The PDK used here is IHP SG13G2 with a modified .lib file: the timing, capacitance and power values were changed, while the .lef, .gds and wire RC files are unchanged. All results below are for the modified .lib, and differ from what the original PDK gives.

**config.mk**
```make
export PLATFORM = ihp-sg13g2
export DESIGN_NAME = mem_arbiter
export DESIGN_NICKNAME = d
export VERILOG_FILES = /design/src/rtl/mem_arbiter.sv
export SDC_FILE = /design/constraint.sdc
export NUM_CORES = 1
export LEC_CHECK = 0
export ABC_CLOCK_PERIOD_IN_PS = 5100
export BUFFER_PORTS_ARGS = -buffer_cell sg13g2_buf_1
export CAP_MARGIN = 10
export CORE_ASPECT_RATIO = 2
export CORE_MARGIN = 25
export CORE_UTILIZATION = 39
export DETAILED_ROUTE_END_ITERATION = 10
export LIB_FILES = /design/modified/sg13g2_stdcell_typ_1p20V_25C.lib
export PLACE_DENSITY = 0.66
export REMOVE_ABC_BUFFERS = 1
export SYNTH_ARGS = -nofsm -noshare
export SYNTH_HDL_FRONTEND = slang
export SYNTH_SLANG_ARGS = --single-unit
```
**constraint.sdc**
```tcl
create_clock -name clk -period 5.1 [get_ports clk]
set_clock_uncertainty 0.1 [all_clocks]
set_input_delay 0.765 -clock clk [delete_from_list [all_inputs] [get_ports clk]]
set_output_delay 0.765 -clock clk [all_outputs]
set_load 0.05 [all_outputs]
```
**src/rtl/mem_arbiter.sv**
```systemverilog
// Two-master memory arbiter: instruction fetch and data ports share one memory
// port, with round-robin tie-breaking and a per-grant timeout.
module mem_arbiter #(
  parameter int unsigned TIMEOUT = 16
) (
  input  logic        clk,
  input  logic        rst,
  input  logic        iReq,
  input  logic [31:0] iAddr,
  output logic        iAck,
  output logic [31:0] iRdata,
  output logic        iErr,
  input  logic        dReq,
  input  logic        dWe,
  input  logic [31:0] dAddr,
  input  logic [31:0] dWdata,
  input  logic [3:0]  dByteEn,
  output logic        dAck,
  output logic [31:0] dRdata,
  output logic        dErr,
  output logic        memValid,
  output logic        memWe,
  output logic [31:0] memAddr,
  output logic [31:0] memWdata,
  output logic [3:0]  memByteEn,
  input  logic [31:0] memRdata,
  input  logic        memReady
);

  localparam int unsigned CntW = $clog2(TIMEOUT + 1);

  typedef enum logic [1:0] {
    IDLE    = 2'd0,
    GRANT_I = 2'd1,
    GRANT_D = 2'd2
  } state_t;

  state_t         state;
  state_t         lastGrant;
  logic [CntW-1:0] waitCnt;

  logic iReqEff;
  logic dReqEff;
  logic pickI;
  logic pickD;
  logic timeoutHit;
  logic doneNow;

  // A requester still holds req during its own ack cycle, so mask it there.
  assign iReqEff    = iReq & ~iAck;
  assign dReqEff    = dReq & ~dAck;
  assign pickI      = iReqEff & (~dReqEff | (lastGrant == GRANT_D));
  assign pickD      = dReqEff & ~pickI;
  assign timeoutHit = (waitCnt == CntW'(TIMEOUT - 1));
  assign doneNow    = memReady | timeoutHit;

  always_ff @(posedge clk) begin
    if (rst) begin
      state     <= IDLE;
      lastGrant <= GRANT_D;
      waitCnt   <= '0;
      iAck      <= 1'b0;
      iErr      <= 1'b0;
      iRdata    <= '0;
      dAck      <= 1'b0;
      dErr      <= 1'b0;
      dRdata    <= '0;
      memValid  <= 1'b0;
      memWe     <= 1'b0;
      memAddr   <= '0;
      memWdata  <= '0;
      memByteEn <= '0;
    end else begin
      iAck <= 1'b0;
      dAck <= 1'b0;
      iErr <= 1'b0;
      dErr <= 1'b0;
      unique case (state)
        IDLE: begin
          waitCnt <= '0;
          if (pickI) begin
            state     <= GRANT_I;
            memValid  <= 1'b1;
            memWe     <= 1'b0;
            memAddr   <= iAddr;
            memWdata  <= '0;
            memByteEn <= 4'b1111;
          end else if (pickD) begin
            state     <= GRANT_D;
            memValid  <= 1'b1;
            memWe     <= dWe;
            memAddr   <= dAddr;
            memWdata  <= dWdata;
            memByteEn <= dByteEn;
          end
        end
        GRANT_I, GRANT_D: begin
          if (doneNow) begin
            // memReady has priority over a coincident timeout.
            state     <= IDLE;
            memValid  <= 1'b0;
            memWe     <= 1'b0;
            waitCnt   <= '0;
            lastGrant <= state;
            if (state == GRANT_I) begin
              iAck   <= 1'b1;
              iErr   <= ~memReady;
              iRdata <= memReady ? memRdata : 32'h0;
            end else begin
              dAck <= 1'b1;
              dErr <= ~memReady;
              if (!memReady) begin
                dRdata <= 32'h0;
              end else if (!memWe) begin
                dRdata <= memRdata;
              end
            end
          end else begin
            waitCnt <= waitCnt + CntW'(1);
          end
        end
        default: begin
          state    <= IDLE;
          memValid <= 1'b0;
        end
      endcase
    end
  end

endmodule

```
**ihp-sg13g2_excerpts/config.mk**
```make
# Excerpt of ihp-sg13g2/config.mk
# A value set with ?= is a default, which the design's own settings replace.
export DONT_USE_CELLS += \
sg13g2_lgcp_1 \
sg13g2_sighold \
sg13g2_slgcp_1 \
sg13g2_dfrbp_2
export IO_PLACER_V ?= Metal2
export IO_PLACER_H ?= Metal3
export MIN_ROUTING_LAYER    ?= Metal2
export MAX_ROUTING_LAYER    ?= Metal5
```
**ihp-sg13g2_excerpts/tech.lef**
```lef
# Excerpt of ihp-sg13g2/lef/sg13g2_tech.lef
LAYER Metal2
  TYPE ROUTING ;
  DIRECTION VERTICAL ;
  PITCH 0.48 ;
  WIDTH 0.20 ;
END Metal2
LAYER Metal3
  TYPE ROUTING ;
  DIRECTION HORIZONTAL ;
  PITCH 0.42 ;
  WIDTH 0.20 ;
END Metal3
LAYER Metal4
  TYPE ROUTING ;
  DIRECTION VERTICAL ;
  PITCH 0.48 ;
  WIDTH 0.20 ;
END Metal4
LAYER Metal5
  TYPE ROUTING ;
  DIRECTION HORIZONTAL ;
  PITCH 0.42 ;
  WIDTH 0.20 ;
END Metal5
# Excerpt of ihp-sg13g2/lef/sg13g2_stdcell.lef
SITE CoreSite
  CLASS CORE ;
  SIZE 0.48 BY 3.78 ;
END CoreSite
```
**ihp-sg13g2_excerpts/setRC.tcl**
```tcl
# Excerpt of ihp-sg13g2/setRC.tcl
# Resistance in kohm and capacitance in pF, per um of wire. Final timing uses extracted values instead.
set_layer_rc -layer Metal2 -resistance 2.53519E-03 -capacitance 1.69121E-04
set_layer_rc -layer Metal3 -resistance 1.54329E-03 -capacitance 1.82832E-04
set_layer_rc -layer Metal4 -resistance 6.31424E-04 -capacitance 1.66454E-04
set_layer_rc -layer Metal5 -resistance 6.84051E-04 -capacitance 8.57431E-05
set_wire_rc -signal -resistance 2.07259E-03 -capacitance 1.73072E-04
set_wire_rc -clock -resistance 2.48603E-03 -capacitance 1.44812E-04
```
**ihp-sg13g2_excerpts/modified/cells.lib**
```liberty
/* Modified .lib (not the original IHP SG13G2 values) */
/* An excerpt, not the whole library; the values are the modified ones that the flow read. It holds,
   for a selection of cell families, the type with the most instances after synthesis of run 1. Some
   cells of the worst setup path after synthesis of run 1 are included. Some of that path's arcs
   have their delay table, with only the index points near the path's slews and loads. Of an arc's
   conditions, only those that set its delay on the path are kept. Further tables are examples, with
   their first few index points only. Everything else is left out. */
/* /design/modified/sg13g2_stdcell_typ_1p20V_25C.lib (modified) */
library (sg13g2_stdcell_typ_1p20V_25C) {
  delay_model : table_lookup;
  capacitive_load_unit (1,pf);
  leakage_power_unit : "1pW";
  time_unit : "1ns";
  voltage_unit : "1V";
  nom_voltage : 1.2;
  power_lut_template (POWER_7x7ds1) {
    variable_1 : input_transition_time;
    variable_2 : total_output_net_capacitance;
  }
  lu_table_template (TIMING_DELAY_7x7ds1) {
    variable_1 : input_net_transition;
    variable_2 : total_output_net_capacitance;
  }
  power_lut_template (passive_POWER_7x1ds1) {
    variable_1 : input_transition_time;
  }
  cell (sg13g2_a21o_2) {
    area : 14.5152;
    pin (X) {
      direction : "output";
      function : "((A1*A2)+B1)";
      timing () {
        related_pin : "A2";
        timing_sense : positive_unate;
        timing_type : combinational;
        when : "!B1";
        cell_fall (TIMING_DELAY_7x7ds1) {
          index_1 ("0.174, 0.3294");
          index_2 ("0.001, 0.0468, 0.078");
          values ( \
            "0.207392, 0.297177, 0.340204", \
            "0.251533, 0.344961, 0.388453" \
          );
        }
      }
    }
    pin (A1) {
      direction : "input";
      capacitance : 0.00336253;
    }
    pin (A2) {
      direction : "input";
      capacitance : 0.00335516;
    }
    pin (B1) {
      direction : "input";
      capacitance : 0.00318829;
    }
  }
  cell (sg13g2_a21oi_1) {
    area : 9.072;
    cell_leakage_power : 88.1473;
    pin (Y) {
      direction : "output";
      function : "!((A1*A2)+B1)";
    }
    pin (A1) {
      direction : "input";
      capacitance : 0.00349615;
    }
    pin (A2) {
      direction : "input";
      capacitance : 0.00353741;
    }
    pin (B1) {
      direction : "input";
      capacitance : 0.00333882;
    }
  }
  cell (sg13g2_and2_1) {
    area : 9.072;
    cell_leakage_power : 75.6855;
    pin (X) {
      direction : "output";
      function : "(A*B)";
      timing () {
        related_pin : "A";
        timing_sense : positive_unate;
        timing_type : combinational;
        cell_rise (TIMING_DELAY_7x7ds1) {
          index_1 ("0.0186, 0.0966, 0.174");
          index_2 ("0.001, 0.0234");
          values ( \
            "0.0835348, 0.170203", \
            "0.124094, 0.211989", \
            "0.15071, 0.239646" \
          );
        }
      }
    }
    pin (A) {
      direction : "input";
      capacitance : 0.00244086;
    }
    pin (B) {
      direction : "input";
      capacitance : 0.00243468;
    }
  }
  cell (sg13g2_buf_1) {
    area : 7.2576;
    cell_leakage_power : 88.2536;
    pin (X) {
      direction : "output";
      function : "A";
    }
    pin (A) {
      direction : "input";
      capacitance : 0.00258026;
    }
  }
  cell (sg13g2_buf_16) {
    area : 45.36;
    pin (X) {
      direction : "output";
      function : "A";
      timing () {
        related_pin : "A";
        timing_sense : positive_unate;
        timing_type : combinational;
        cell_fall (TIMING_DELAY_7x7ds1) {
          index_1 ("0.0186, 0.0966");
          index_2 ("0.001, 0.3744");
          values ( \
            "0.115515, 0.237095", \
            "0.183287, 0.307235" \
          );
        }
      }
    }
    pin (A) {
      direction : "input";
      capacitance : 0.0194369;
    }
  }
  cell (sg13g2_buf_2) {
    area : 9.072;
    pin (X) {
      direction : "output";
      function : "A";
      timing () {
        related_pin : "A";
        timing_sense : positive_unate;
        timing_type : combinational;
        cell_fall (TIMING_DELAY_7x7ds1) {
          index_1 ("0.0186, 0.0966");
          index_2 ("0.001, 0.0468");
          values ( \
            "0.111717, 0.224299", \
            "0.178112, 0.293073" \
          );
        }
      }
    }
    pin (A) {
      direction : "input";
      capacitance : 0.00298596;
    }
  }
  cell (sg13g2_dfrbpq_1) {
    area : 48.9888;
    cell_leakage_power : 301.204;
    pin (Q) {
      direction : "output";
      function : "IQ";
      timing () {
        related_pin : "CLK";
        timing_sense : non_unate;
        timing_type : rising_edge;
        cell_rise (TIMING_DELAY_7x7ds1) {
          index_1 ("0.0186, 0.0966, 0.174");
          index_2 ("0.001, 0.0234");
          values ( \
            "0.211021, 0.299101", \
            "0.261742, 0.350598", \
            "0.296395, 0.385088" \
          );
        }
      }
    }
    pin (CLK) {
      direction : "input";
      capacitance : 0.00293586;
      internal_power () {
        rise_power (passive_POWER_7x1ds1) {
          index_1 ("0.0186, 0.0966, 0.174");
          values ( \
            "0.0175644, 0.0169502, 0.0169922" \
          );
        }
      }
    }
    pin (D) {
      direction : "input";
      capacitance : 0.0015048;
    }
    pin (RESET_B) {
      direction : "input";
      capacitance : 0.00539186;
    }
    ff (IQ,IQN) {
      clear : "RESET_B'";
      clocked_on : "CLK";
      next_state : "D";
    }
  }
  cell (sg13g2_inv_1) {
    area : 5.4432;
    cell_leakage_power : 51.6626;
    pin (Y) {
      direction : "output";
      function : "!(A)";
      timing () {
        related_pin : "A";
        timing_sense : negative_unate;
        timing_type : combinational;
        cell_rise (TIMING_DELAY_7x7ds1) {
          index_1 ("0.0186, 0.0966");
          index_2 ("0.0234, 0.039");
          values ( \
            "0.083199, 0.125574", \
            "0.124831, 0.168895" \
          );
        }
      }
    }
    pin (A) {
      direction : "input";
      capacitance : 0.00318287;
    }
  }
  cell (sg13g2_nand2_1) {
    area : 7.2576;
    cell_leakage_power : 41.4353;
    pin (Y) {
      direction : "output";
      function : "!(A*B)";
      timing () {
        related_pin : "A";
        timing_sense : negative_unate;
        timing_type : combinational;
        cell_rise (TIMING_DELAY_7x7ds1) {
          index_1 ("0.0186, 0.0966");
          index_2 ("0.001, 0.0234");
          values ( \
            "0.0261257, 0.0998893", \
            "0.0502614, 0.14894" \
          );
        }
      }
      internal_power () {
        related_pin : "B";
        rise_power (POWER_7x7ds1) {
          index_1 ("0.0186, 0.0966, 0.174");
          index_2 ("0.001, 0.0234");
          values ( \
            "0.00184142, 0.0019807", \
            "0.00169741, 0.0018522", \
            "0.00180724, 0.00179398" \
          );
        }
      }
    }
    pin (A) {
      direction : "input";
      capacitance : 0.00421346;
    }
    pin (B) {
      direction : "input";
      capacitance : 0.00434806;
    }
  }
  cell (sg13g2_nor3_1) {
    area : 9.072;
    cell_leakage_power : 47.5421;
    pin (Y) {
      direction : "output";
      function : "!(A+B+C)";
      timing () {
        related_pin : "A";
        timing_sense : negative_unate;
        timing_type : combinational;
        cell_rise (TIMING_DELAY_7x7ds1) {
          index_1 ("0.0186, 0.0966, 0.174");
          index_2 ("0.001, 0.0234");
          values ( \
            "0.0798373, 0.286626", \
            "0.106434, 0.315103", \
            "0.122586, 0.33767" \
          );
        }
      }
    }
    pin (A) {
      direction : "input";
      capacitance : 0.00352285;
    }
    pin (B) {
      direction : "input";
      capacitance : 0.00353604;
    }
    pin (C) {
      direction : "input";
      capacitance : 0.00339155;
    }
  }
  cell (sg13g2_o21ai_1) {
    area : 9.072;
    cell_leakage_power : 51.9224;
    pin (Y) {
      direction : "output";
      function : "!((A1+A2)*B1)";
      timing () {
        related_pin : "A2";
        timing_sense : negative_unate;
        timing_type : combinational;
        cell_rise (TIMING_DELAY_7x7ds1) {
          index_1 ("0.0186, 0.0966");
          index_2 ("0.001, 0.0234, 0.039");
          values ( \
            "0.0924044, 0.341855, 0.511503", \
            "0.138878, 0.398147, 0.568351" \
          );
        }
      }
      timing () {
        related_pin : "B1";
        timing_sense : negative_unate;
        timing_type : combinational;
        when : "(!A1 * A2)";
        cell_fall (TIMING_DELAY_7x7ds1) {
          index_1 ("0.0966, 0.174");
          index_2 ("0.001, 0.0234");
          values ( \
            "0.0810835, 0.26055", \
            "0.0985233, 0.31388" \
          );
        }
      }
      internal_power () {
        related_pin : "B1";
        rise_power (POWER_7x7ds1) {
          index_1 ("0.0186, 0.0966");
          index_2 ("0.001, 0.0234");
          values ( \
            "0.00217494, 0.00283448", \
            "0.00197797, 0.00253137" \
          );
        }
      }
    }
    pin (A1) {
      direction : "input";
      capacitance : 0.00472017;
    }
    pin (A2) {
      direction : "input";
      capacitance : 0.00467684;
    }
    pin (B1) {
      direction : "input";
      capacitance : 0.00449348;
    }
  }
  cell (sg13g2_or2_1) {
    area : 9.072;
    cell_leakage_power : 93.0649;
    pin (X) {
      direction : "output";
      function : "(A+B)";
      timing () {
        related_pin : "A";
        timing_sense : positive_unate;
        timing_type : combinational;
        cell_rise (TIMING_DELAY_7x7ds1) {
          index_1 ("0.0186, 0.0966");
          index_2 ("0.001, 0.0234");
          values ( \
            "0.0992054, 0.21532", \
            "0.164614, 0.281649" \
          );
        }
      }
    }
    pin (A) {
      direction : "input";
      capacitance : 0.00271563;
    }
    pin (B) {
      direction : "input";
      capacitance : 0.00252683;
    }
  }
  cell (sg13g2_tiehi) {
    area : 7.2576;
    cell_leakage_power : 36.5816;
    pin (L_HI) {
      direction : "output";
      function : "1";
    }
  }
  cell (sg13g2_xnor2_1) {
    area : 14.5152;
    cell_leakage_power : 87.6452;
    pin (Y) {
      direction : "output";
      function : "!(A^B)";
      timing () {
        related_pin : "A";
        timing_sense : non_unate;
        timing_type : combinational;
        cell_rise (TIMING_DELAY_7x7ds1) {
          index_1 ("0.0186, 0.0966, 0.174");
          index_2 ("0.001, 0.0234");
          values ( \
            "0.0669072, 0.22929", \
            "0.100783, 0.268857", \
            "0.121828, 0.303031" \
          );
        }
      }
    }
    pin (A) {
      direction : "input";
      capacitance : 0.00612775;
    }
    pin (B) {
      direction : "input";
      capacitance : 0.00554626;
    }
  }
}
```
# results with the modified .lib
Use of the excerpt's cells after synthesis of run 1

Instances and area:

| cell                          | number | area (µm²) |
|---|---|---|
| dfrbpq_1                      | 147    | 7201.4 |
| inv_1                         | 101    | 549.8 |
| nand2_1                       | 99     | 718.5 |
| o21ai_1                       | 70     | 635.0 |
| nor3_1                        | 44     | 399.2 |
| a21oi_1                       | 39     | 353.8 |
| buf_1                         | 28     | 203.2 |
| buf_2                         | 20     | 181.4 |
| buf_16                        | 4      | 181.4 |
| or2_1                         | 4      | 36.3 |
| and2_1                        | 3      | 27.2 |
| xnor2_1                       | 2      | 29.0 |
| a21o_2                        | 1      | 14.5 |
| tiehi                         | 1      | 7.3 |
| types not in the excerpt (14) | 146    | 1692.7 |
| total                         | 709    | 12230.8 |

Cell delays on the worst setup path before layout of run 1

Ideal clock, no wire load.

Path kind: input port to flip-flop
Input arrival: 0.7650 ns

Arcs:

| cell    | timing arc | edges      | input transition (ns) | output load (pF) | cell delay (ns) |
|---|---|---|---|---|---|
| buf_2   | A->X       | fall->fall | 0.0000                | 0.0248           | 0.1540 |
| inv_1   | A->Y       | fall->rise | 0.0910                | 0.0235           | 0.1221 |
| o21ai_1 | B1->Y      | rise->fall | 0.1077                | 0.0224           | 0.2601 |
| a21o_2  | A2->X      | fall->fall | 0.2347                | 0.0191           | 0.2607 |
| buf_16  | A->X       | fall->fall | 0.0656                | 0.0662           | 0.1778 |
| buf_16  | A->X       | fall->fall | 0.0543                | 0.0442           | 0.1607 |
| o21ai_1 | A2->Y      | fall->rise | 0.0464                | 0.0015           | 0.1146 |

Data arrival time: 2.0149 ns
Data required time: 4.8135 ns
Slack: 2.7986 ns

# results with the modified .lib
==> results of run 1 <==
## logic make-up after synthesis
| kind of cell | count (synthesis) | synth area share |
|---|---|---|
| buffers and inverters | 155 | 0.0951 |
| DFF | 147 | 0.589 |
| other | 1 | 0.000593 |
| and+or+nand+nor | 219 | 0.148 |
| xor gates and xnor gates | 2 | 0.00237 |
| AOI/OAI and AO/OA | 185 | 0.165 |
## flip-flops by register name, summed over array words and instances, names as in the netlist
name       flops
memWe          1
iErr           1
memAddr       32
state          2
memByteEn      4
dErr           1
dAck           1
waitCnt        5
memValid       1
memWdata      32
lastGrant      2
iRdata        32
iAck           1
dRdata        32
## where the power goes
| group | switching [W] | internal (W) |
|---|---|---|
| Combinational | 0.000322 | 0.000120 |
| Clock | 0.000450 | 0.000871 |
| Sequential | 0.0000302 | 0.00265 |
## worst register-to-register path, delay by kind of cell, from the launching register on
family	cells	stage delay, ps
simple gates	1	300
flops	1	360
buf+inv	4	1490
compound gates	3	460
## cell usage after synthesis
library cell | instances | area share
nor3_1 | 44 | 0.033
and2_1 | 3 | 0.0022
nor3_2 | 3 | 0.0040
a21oi_1 | 39 | 0.029
buf_8 | 2 | 0.0039
tiehi | 1 | 0.00059
nor2_1 | 14 | 0.0083
a21o_2 | 1 | 0.0012
a22oi_1 | 3 | 0.0027
buf_1 | 28 | 0.017
nor2b_1 | 5 | 0.0037
nand3_1 | 4 | 0.0030
xnor2_1 | 2 | 0.0024
buf_2 | 20 | 0.015
a21oi_2 | 1 | 0.0012
o21ai_1 | 70 | 0.052
nor4_1 | 1 | 0.00089
a21o_1 | 37 | 0.038
nand3b_1 | 1 | 0.0010
inv_1 | 101 | 0.045
nand4_1 | 1 | 0.00089
or2_1 | 4 | 0.0030
and4_1 | 1 | 0.0012
dfrbpq_1 | 147 | 0.59
buf_16 | 4 | 0.015
nand2b_1 | 39 | 0.029
nand2_1 | 99 | 0.059
a221oi_1 | 34 | 0.040
## per-layer routing
metal   global-route usage  wire length [um]  vias to the layer above
Metal4                   0               153                        0
Metal5                   0                 0                        -
Metal3               0.135             15300                       44
Metal2               0.194             16200                     2661
Metal1                   -                 -                     3308
## metrics by stage
step	util	hold slack, ps	area, um2
floorplan	-	293	12700
global placement	0.498	280	15200
detailed placement	0.498	288	15200
CTS	0.550	75.5	16800
global route	0.550	52.8	16800
finish	0.550	113	16800
## path summary, 6_finish.rpt
kind / end / slack [ps] / startpoint
worst max-delay path: memAddr[13] / 2200 / state[0]
worst min-delay path: memWdata[15] / 110 / dWdata[15]
worst max register to register: memAddr[13] / 2200 / state[0]
worst min register to register: memByteEn[3] / 310 / memByteEn[3]
## layout make-up
cell class,instances,area [um2]
timing repair buffer,349,2540
clock buffer,49,1500
inverter,101,550
tie,147,1070
sequential,147,7200
fill,1791,13800
multi-input combinational,406,3860
clock inverter,13,70.8
==> results_dict.tcl, run 1 <==
set metrics [dict create \
    status "finished, violations left" \
    violations "max-fanout violations" \
    final_hold_viol_count 0 \
    cts_hold_buffers 0 \
    power.density_nw_per_um2 264 \
    htreeDepth 5 \
    path_buf_inv 4 \
    first_pass_iters 4 \
    clk_pin_slew_ps 50 \
    via_count 6013 \
    drive_above_1_share 0.0470 \
    hold_depth 2 \
    post_cts_resized 0 \
    worst_pin_slew_ps 639 \
    cts_setup_buffers 0 \
    drtIter0Drc 281 \
    syn-instance-count 709 \
    numCtsBuffers 49 \
    crit_fanout 8 \
    endpoint_kind "flop" \
    syn_area_um2 12200 \
    setup.worst_path.start_class "flop" \
    crit_type "flop to flop" \
    layout.nets 1339 \
    insertedDiodeCount 0 \
    grt_pass1_wl_um 46800 \
    cts_tree "built" \
    cpPeakStageDelay_ps 400 \
    period_share 0.569 \
    wl_per_cell_um 26.1 \
    clock-sinks 147 \
    place_ws_ps 1710 \
    initial_core_util 0.400 \
    setup_ws_ps 2200 \
    hp-class "input port to flop" \
    rows 65 \
    cpMostUsedCell "buf_1" \
    synth_seq_cells 147 \
    power.leakage_nw 596 \
    drv_fanout 1 \
    ir_drop_v 0.00410 \
    final-setup-viol-count 0 \
    cpMaxStageDelayCell "buf_1" \
    max_freq_mhz 345 \
    synth-seq-area-share 0.589 \
    grt_usage 0.0807 \
    cp.arrival_ps 3410 \
    core_area_um2 30500 \
    ant_nets 0 \
    layout_commonest_cell "buf_1" \
    worstPathRequired_ps 5610 \
    die_w_um 175 \
    final-instance-count-excl-fill 1212 \
    gp_congestion 0.610 \
    drc 0 \
    area_growth_pct 37.3 \
    cts_root_buf "buf_8" \
    avgSynthCellArea_um2 17.3 \
    path_depth 8 \
    portBuffers 275 \
    routed_wl_um 31600 \
    die_h_um 300 \
    clk_latency_ps 810 \
    yosysWarnings 1 \
    drt-vias-per-instance 4.96 \
    grt_setup_unrepaired "false" \
    gr-total-overflow 0 \
    grt_max_degree 17 \
    max_slew_margin 0.745 \
    path_cells "or2_1, a21o_1, buf_1, buf_1, buf_1, buf_1, a21oi_1, a221oi_1" \
    dp.cells 1150 \
    slew_violations 0 \
    fin_tns_setup_ps 0 \
    synth_cell_type_count 28 \
    period_needed_ps 2900 \
    antenna_found_initial 0 \
    total_power_w 0.00444 \
    pin_count 276 \
    grt_pass1_vias 6460 \
    cap_viol_max_count 0 \
    taps 0 \
    rr_worst_depth 8 \
    dieArea_um2 52600 \
    crit_family "buffers and inverters" \
    cts_buffer_depth 3 \
    hpwl_um 26300 \
    most-common-layout-cells "buf_1 (346), dfrbpq_1 (147), tiehi (147)" \
]
(Power assumes the default switching activity.)
==> run 2, diff against run 1 <==
--- a/config.mk
+++ b/config.mk
@@ -5,7 +5,8 @@
 export SDC_FILE = /design/constraint.sdc
 export NUM_CORES = 1
 export LEC_CHECK = 0
-export ABC_CLOCK_PERIOD_IN_PS = 5100
+export ABC_AREA = 1
+export ABC_CLOCK_PERIOD_IN_PS = 3000
 export BUFFER_PORTS_ARGS = -buffer_cell sg13g2_buf_1
 export CAP_MARGIN = 10
 export CORE_ASPECT_RATIO = 2
@@ -13,7 +14,6 @@
 export CORE_UTILIZATION = 39
 export DETAILED_ROUTE_END_ITERATION = 10
 export LIB_FILES = /design/modified/sg13g2_stdcell_typ_1p20V_25C.lib
-export PLACE_DENSITY = 0.66
 export REMOVE_ABC_BUFFERS = 1
 export SYNTH_ARGS = -nofsm -noshare
 export SYNTH_HDL_FRONTEND = slang
==> constraint.sdc (replaced) <==
create_clock -name clk -period 3 [get_ports clk]
set_clock_uncertainty 0.1 [all_clocks]
set_input_delay 0.45 -clock clk [delete_from_list [all_inputs] [get_ports clk]]
set_output_delay 0.45 -clock clk [all_outputs]
set_load 0.05 [all_outputs]
# results with the modified .lib
==> results_dict.tcl, run 2 <==
set metrics [dict create \
    status "finished, violations left" \
    violations "max-fanout violations" \
    utilization 0.603 \
    grt_setup_unrepaired "false" \
    path_cells "inv_1, nor2_1, nor3_1, nor2_1, buf_1, buf_1, nor2b_1, nor3_1, dlygate4sd3_1, nor3_1" \
    gr-total-overflow 0 \
    drc 0 \
    period_share 0.907 \
    crit_fanout 8 \
    syn-instance-count 840 \
    cpMaxStageDelayCell "dlygate4sd3_1" \
    cts_setup_buffers 0 \
    total_power_w 0.00783 \
    worst_pin_slew_ps 588 \
    rows 69 \
    timing.hold.ws_ps 132 \
    grt_pass1_wl_um 57300 \
    clock-sinks 147 \
    cp.arrival_ps 3260 \
    cpPeakStageDelay_ps 760 \
    setup_ws_ps 280 \
    initial_core_util 0.394 \
    path_buf_inv 4 \
    synth-seq-area-share 0.536 \
    hp-class "input port to flop" \
    place_ws_ps 513 \
    cpMostUsedCell "nor3_1" \
    gp_congestion 0.583 \
    drv_fanout 1 \
    area_growth_pct 53.0 \
    cts_buffer_depth 3 \
    clk_pin_slew_ps 50 \
    cap_viol_max_count 0 \
    cts_hold_buffers 134 \
    yosysTopAreaCell "dfrbpq_1" \
    synth_seq_cells 147 \
    ant_nets 0 \
    synth_cell_type_count 21 \
    crit_family "buffers and inverters" \
    avgSynthCellArea_um2 16.0 \
    htreeDepth 5 \
    die_w_um 181 \
    grt_usage 0.0900 \
    layout.nets 1628 \
    pin_count 276 \
    yosys.cell_count.top_type "nor2b_1" \
    grt_pass1_vias 7816 \
    drive_above_1_share 0.0906 \
    grt_max_degree 17 \
    place_area_um2 16800 \
    numCtsBuffers 49 \
    crit_start "lastGrant[1]" \
    endpoint_kind "flop" \
    clk_latency_ps 810 \
    first_pass_iters 4 \
    worstPathRequired_ps 3550 \
    die_h_um 312 \
    via_count 7376 \
    synthTopCellsByArea "dfrbpq_1 (54%), nor2b_1 (11%), nor3_1 (5.2%), nor2_1 (4.9%), a21oi_1 (4.7%)" \
    ir_drop_v 0.00998 \
    wl_per_cell_um 25.3 \
    taps 0 \
    core_area_um2 34100 \
    syn_area_um2 13400 \
    antenna_found_initial 0 \
    cts_tree "built" \
    layout_commonest_cell "buf_1" \
    reg2reg_slack_ps 280 \
    path_depth 10 \
    final-setup-viol-count 0 \
    synth.top_cells.by_count "nor2b_1 (163), dfrbpq_1 (147), nor2_1 (91)" \
    drt-vias-per-instance 4.91 \
    synth-main-ff-cell "dfrbpq_1" \
    dieArea_um2 56600 \
    max_slew_margin 0.765 \
    power.leakage_nw 641 \
    fin_area_um2 20500 \
    setup.worst_path.start_class "flop" \
    reg2reg_to "memAddr[8]" \
    period_needed_ps 2720 \
    slew_violations 0 \
    synth_top_area_share 0.536 \
    drtIter0Drc 336 \
    post_cts_resized 0 \
    insertedDiodeCount 0 \
    power.density_nw_per_um2 381 \
    rr_worst_depth 10 \
    cts_root_buf "buf_8" \
    max_freq_mhz 368 \
    portBuffers 275 \
    worstReg2RegStart "lastGrant[1]" \
    yosysWarnings 1 \
    crit_type "flop to flop" \
    crit_end "memAddr[8]" \
    hpwl_um 28600 \
    most-common-layout-cells "buf_1 (360), nor2b_1 (163), dfrbpq_1 (147), tiehi (147), dlygate4sd3_1 (134)" \
    hold_depth 5 \
    routed_wl_um 38000 \
    final_hold_viol_count 0 \
]
## run 2: changes by cell type in the layout (fill, tap and decap cells not counted), moves of 31 or more
| cell | change |
|---|---|
| a21o_1 | -37 |
| nor2b_1 | +158 |
| a221oi_1 | -34 |
| nor3_1 | +33 |
| nand2b_1 | -39 |
| nor4_1 | +31 |
| nor2_1 | +77 |
| dlygate4sd3_1 | +134 |
| nor2b_2 | +31 |
| a21oi_1 | +31 |
| o21ai_1 | -68 |
| nand2_1 | -59 |
## run 2: layout make-up
cell class                 instances  area (um2)
clock buffer                      49        1500
clock inverter                    13        70.8
fill                            1790       13500
inverter                          86         470
multi-input combinational        547        5150
sequential                       147        7200
tie                              147        1070
timing repair buffer             512        5080
## run 2: kinds of logic (layout without fill, tap and decap cells)
group | after synthesis | count (layout) | share of synthesized area
AND/OR/NAND/NOR | 472 | 472 | 0.332
flip-flops | 147 | 147 | 0.536
buffers and inverters | 145 | 660 | 0.0797
AO/OA/AOI/OAI | 74 | 74 | 0.0503
other | 1 | 147 | 0.000541
XOR/XNOR | 1 | 1 | 0.00108
## run 2: through the flow
step	setup TNS [ps]	std cells
finish	0	1501
global route	0	1501
CTS	0	1501
detailed placement	0	1305
global placement	0	1304
floorplan	-4030	927
## run 2: worst min-delay path, cell delays in order
cell	delay, ps
buf_1	120
a22oi_1	160
nor2_2	130
nor2_1	80
nor3_1	50
## run 2: routing by layer
metal	global-route usage	routed length (um)
Metal5	0	0
Metal4	0	262
Metal3	0.136	16500
Metal2	0.235	21300
## run 2: how the worst min path moves through the flow
stage	startpoint	end
floorplan	waitCnt[4]	waitCnt[4]
global placement	waitCnt[4]	waitCnt[4]
detailed placement	waitCnt[4]	waitCnt[4]
CTS	dReq	memAddr[14]
global route	dReq	memAddr[14]
finish	dReq	memAddr[14]
## run 2: report_power, final
group / internal (W) / switching (W) / total, W
clock: 0.00148 / 0.000756 / 0.00224
sequential: 0.00449 / 0.0000509 / 0.00454
combinational: 0.000417 / 0.000635 / 0.00105
==> run 3, diff against run 2 <==
==> constraint.sdc (replaced) <==
create_clock -name clk -period 3 [get_ports clk]
set_clock_uncertainty 0.1 [all_clocks]
set_input_delay 0.6 -clock clk [delete_from_list [all_inputs] [get_ports clk]]
set_output_delay 0.6 -clock clk [all_outputs]
set_load 0.05 [all_outputs]
# results with the modified .lib
==> results_dict.tcl, run 3 (same netlist as run 2, synthesis figures left out) <==
set metrics [dict create \
    fin_tns_setup_ps 0 \
    total_power_w 0.00771 \
    initial_core_util 0.394 \
    ant_nets 0 \
    portBuffers 275 \
    insertedDiodeCount 0 \
    cts_root_buf "buf_8" \
    cpMaxStageDelayCell "dlygate4sd3_1" \
    htreeDepth 5 \
    num-fill-cells 1952 \
    gr-total-overflow 0 \
    first_pass_iters 4 \
    violations "max-fanout violations" \
    layout.nets 1537 \
    clk_latency_ps 810 \
    post_cts_resized 0 \
    ir_drop_v 0.00433 \
    gp_congestion 0.567 \
    grt_max_degree 17 \
    cts_setup_buffers 0 \
    endpoint_kind "flop" \
    final-setup-viol-count 0 \
    grt_usage 0.0854 \
    routed_wl_um 35500 \
    path_cells "inv_1, nor2_1, nor3_1, nor2_1, buf_1, nand2_1, nor2_1, nor3_1, dlygate4sd3_1" \
    antenna_found_initial 0 \
    period_needed_ps 2480 \
    most-common-layout-cells "buf_1 (362), nor2b_1 (163), dfrbpq_1 (147), tiehi (147), inv_1 (98)" \
    grt_setup_unrepaired "false" \
    grt_pass1_vias 7522 \
    cpMostUsedCell "nor2_1" \
    hp-class "input port to flop" \
    numCtsBuffers 49 \
    metal2_length_um 19100 \
    wl_metal4_um 294 \
    via_count 6942 \
    status "finished, violations left" \
    taps 0 \
    worstPathRequired_ps 3540 \
    path_buf_inv 3 \
    wl_per_cell_um 25.2 \
    hpwl_um 28600 \
    max_freq_mhz 403 \
    drv_fanout 1 \
    grt_pass1_wl_um 54300 \
    period_share 0.828 \
    power.density_nw_per_um2 406 \
    cp.arrival_ps 3030 \
    slew_violations 0 \
    cpPeakStageDelay_ps 690 \
    dr_wl_metal3_um 16100 \
    clk_pin_slew_ps 50 \
    crit_type "flop to flop" \
    drc 0 \
    cap_viol_max_count 0 \
    power.leakage_nw 668 \
    drive_above_1_share 0.0943 \
    dieArea_um2 56600 \
    core_area_um2 34100 \
    area_growth_pct 41.6 \
    worst_pin_slew_ps 505 \
    pin_count 276 \
    drt-vias-per-instance 4.92 \
    layout_commonest_cell "buf_1" \
    rows 69 \
    cts_hold_buffers 41 \
    crit_family "buffers and inverters" \
    final_hold_viol_count 0 \
    clock-sinks 147 \
    setup.worst_path.start_class "flop" \
    crit_fanout 8 \
    cts_buffer_depth 3 \
    die_h_um 312 \
    cts_tree "built" \
    max_slew_margin 0.799 \
    drtIter0Drc 238 \
    die_w_um 181 \
]
==> run 3: worst paths after layout <==
check                    start     endpoint  slack, ps  cells past startpoint
setup / recovery  lastGrant[1]  memAddr[31]        520                      9
hold reg to reg     waitCnt[4]   waitCnt[4]        260                      2
hold / removal     memRdata[0]    iRdata[0]         40                      4
setup reg to reg  lastGrant[1]  memAddr[31]        520                      9
==> run 3: through the flow <==
| step | util | instance area [um2] | hold slack [ps] | instances | worst slack [ps] |
|---|---|---|---|---|---|
| after floorplan | - | 13900 | 227 | 927 | -287 |
| after global placement | 0.491 | 16700 | 243 | 1304 | 421 |
| after detailed placement | 0.491 | 16700 | 246 | 1304 | 399 |
| after CTS | 0.557 | 19000 | 1.37 | 1407 | 443 |
| after global routing | 0.558 | 19000 | 1.50 | 1410 | 245 |
| final | 0.558 | 19000 | 43.8 | 1410 | 517 |
==> run 3: routing by layer <==
metal   GRT usage  share of wire  vias to the layer above
Metal4          0         0.0083                        0
Metal1          -              -                     3791
Metal5          0              0                        -
Metal2      0.214           0.54                     3089
Metal3      0.136           0.45                       62
==> run 3: power breakdown <==
part	internal [W]	switching [W]
clock network	0.00148	0.000757
registers	0.00449	0.0000490
logic	0.000325	0.000608
==> run 3: final cells by class <==
type	instances	area, um2	share of cell area
Clock buffer	49	1500	0.0791
Inverter	86	470	0.0247
Tie cell	147	1070	0.0561
Clock inverter	13	70.8	0.00372
Timing Repair Buffer	421	3560	0.187
Multi-Input combinational cell	547	5150	0.271
Sequential cell	147	7200	0.379
==> run 3: worst reg2reg max path, stage delays in order (launching register included) <==
cell and delay [ps]:
dfrbpq_1 240, inv_1 50, nor2_1 60, nor3_1 50, nor2_1 290, buf_1 490, nand2_1 200, nor2_1 100
nor3_1 60, dlygate4sd3_1 690
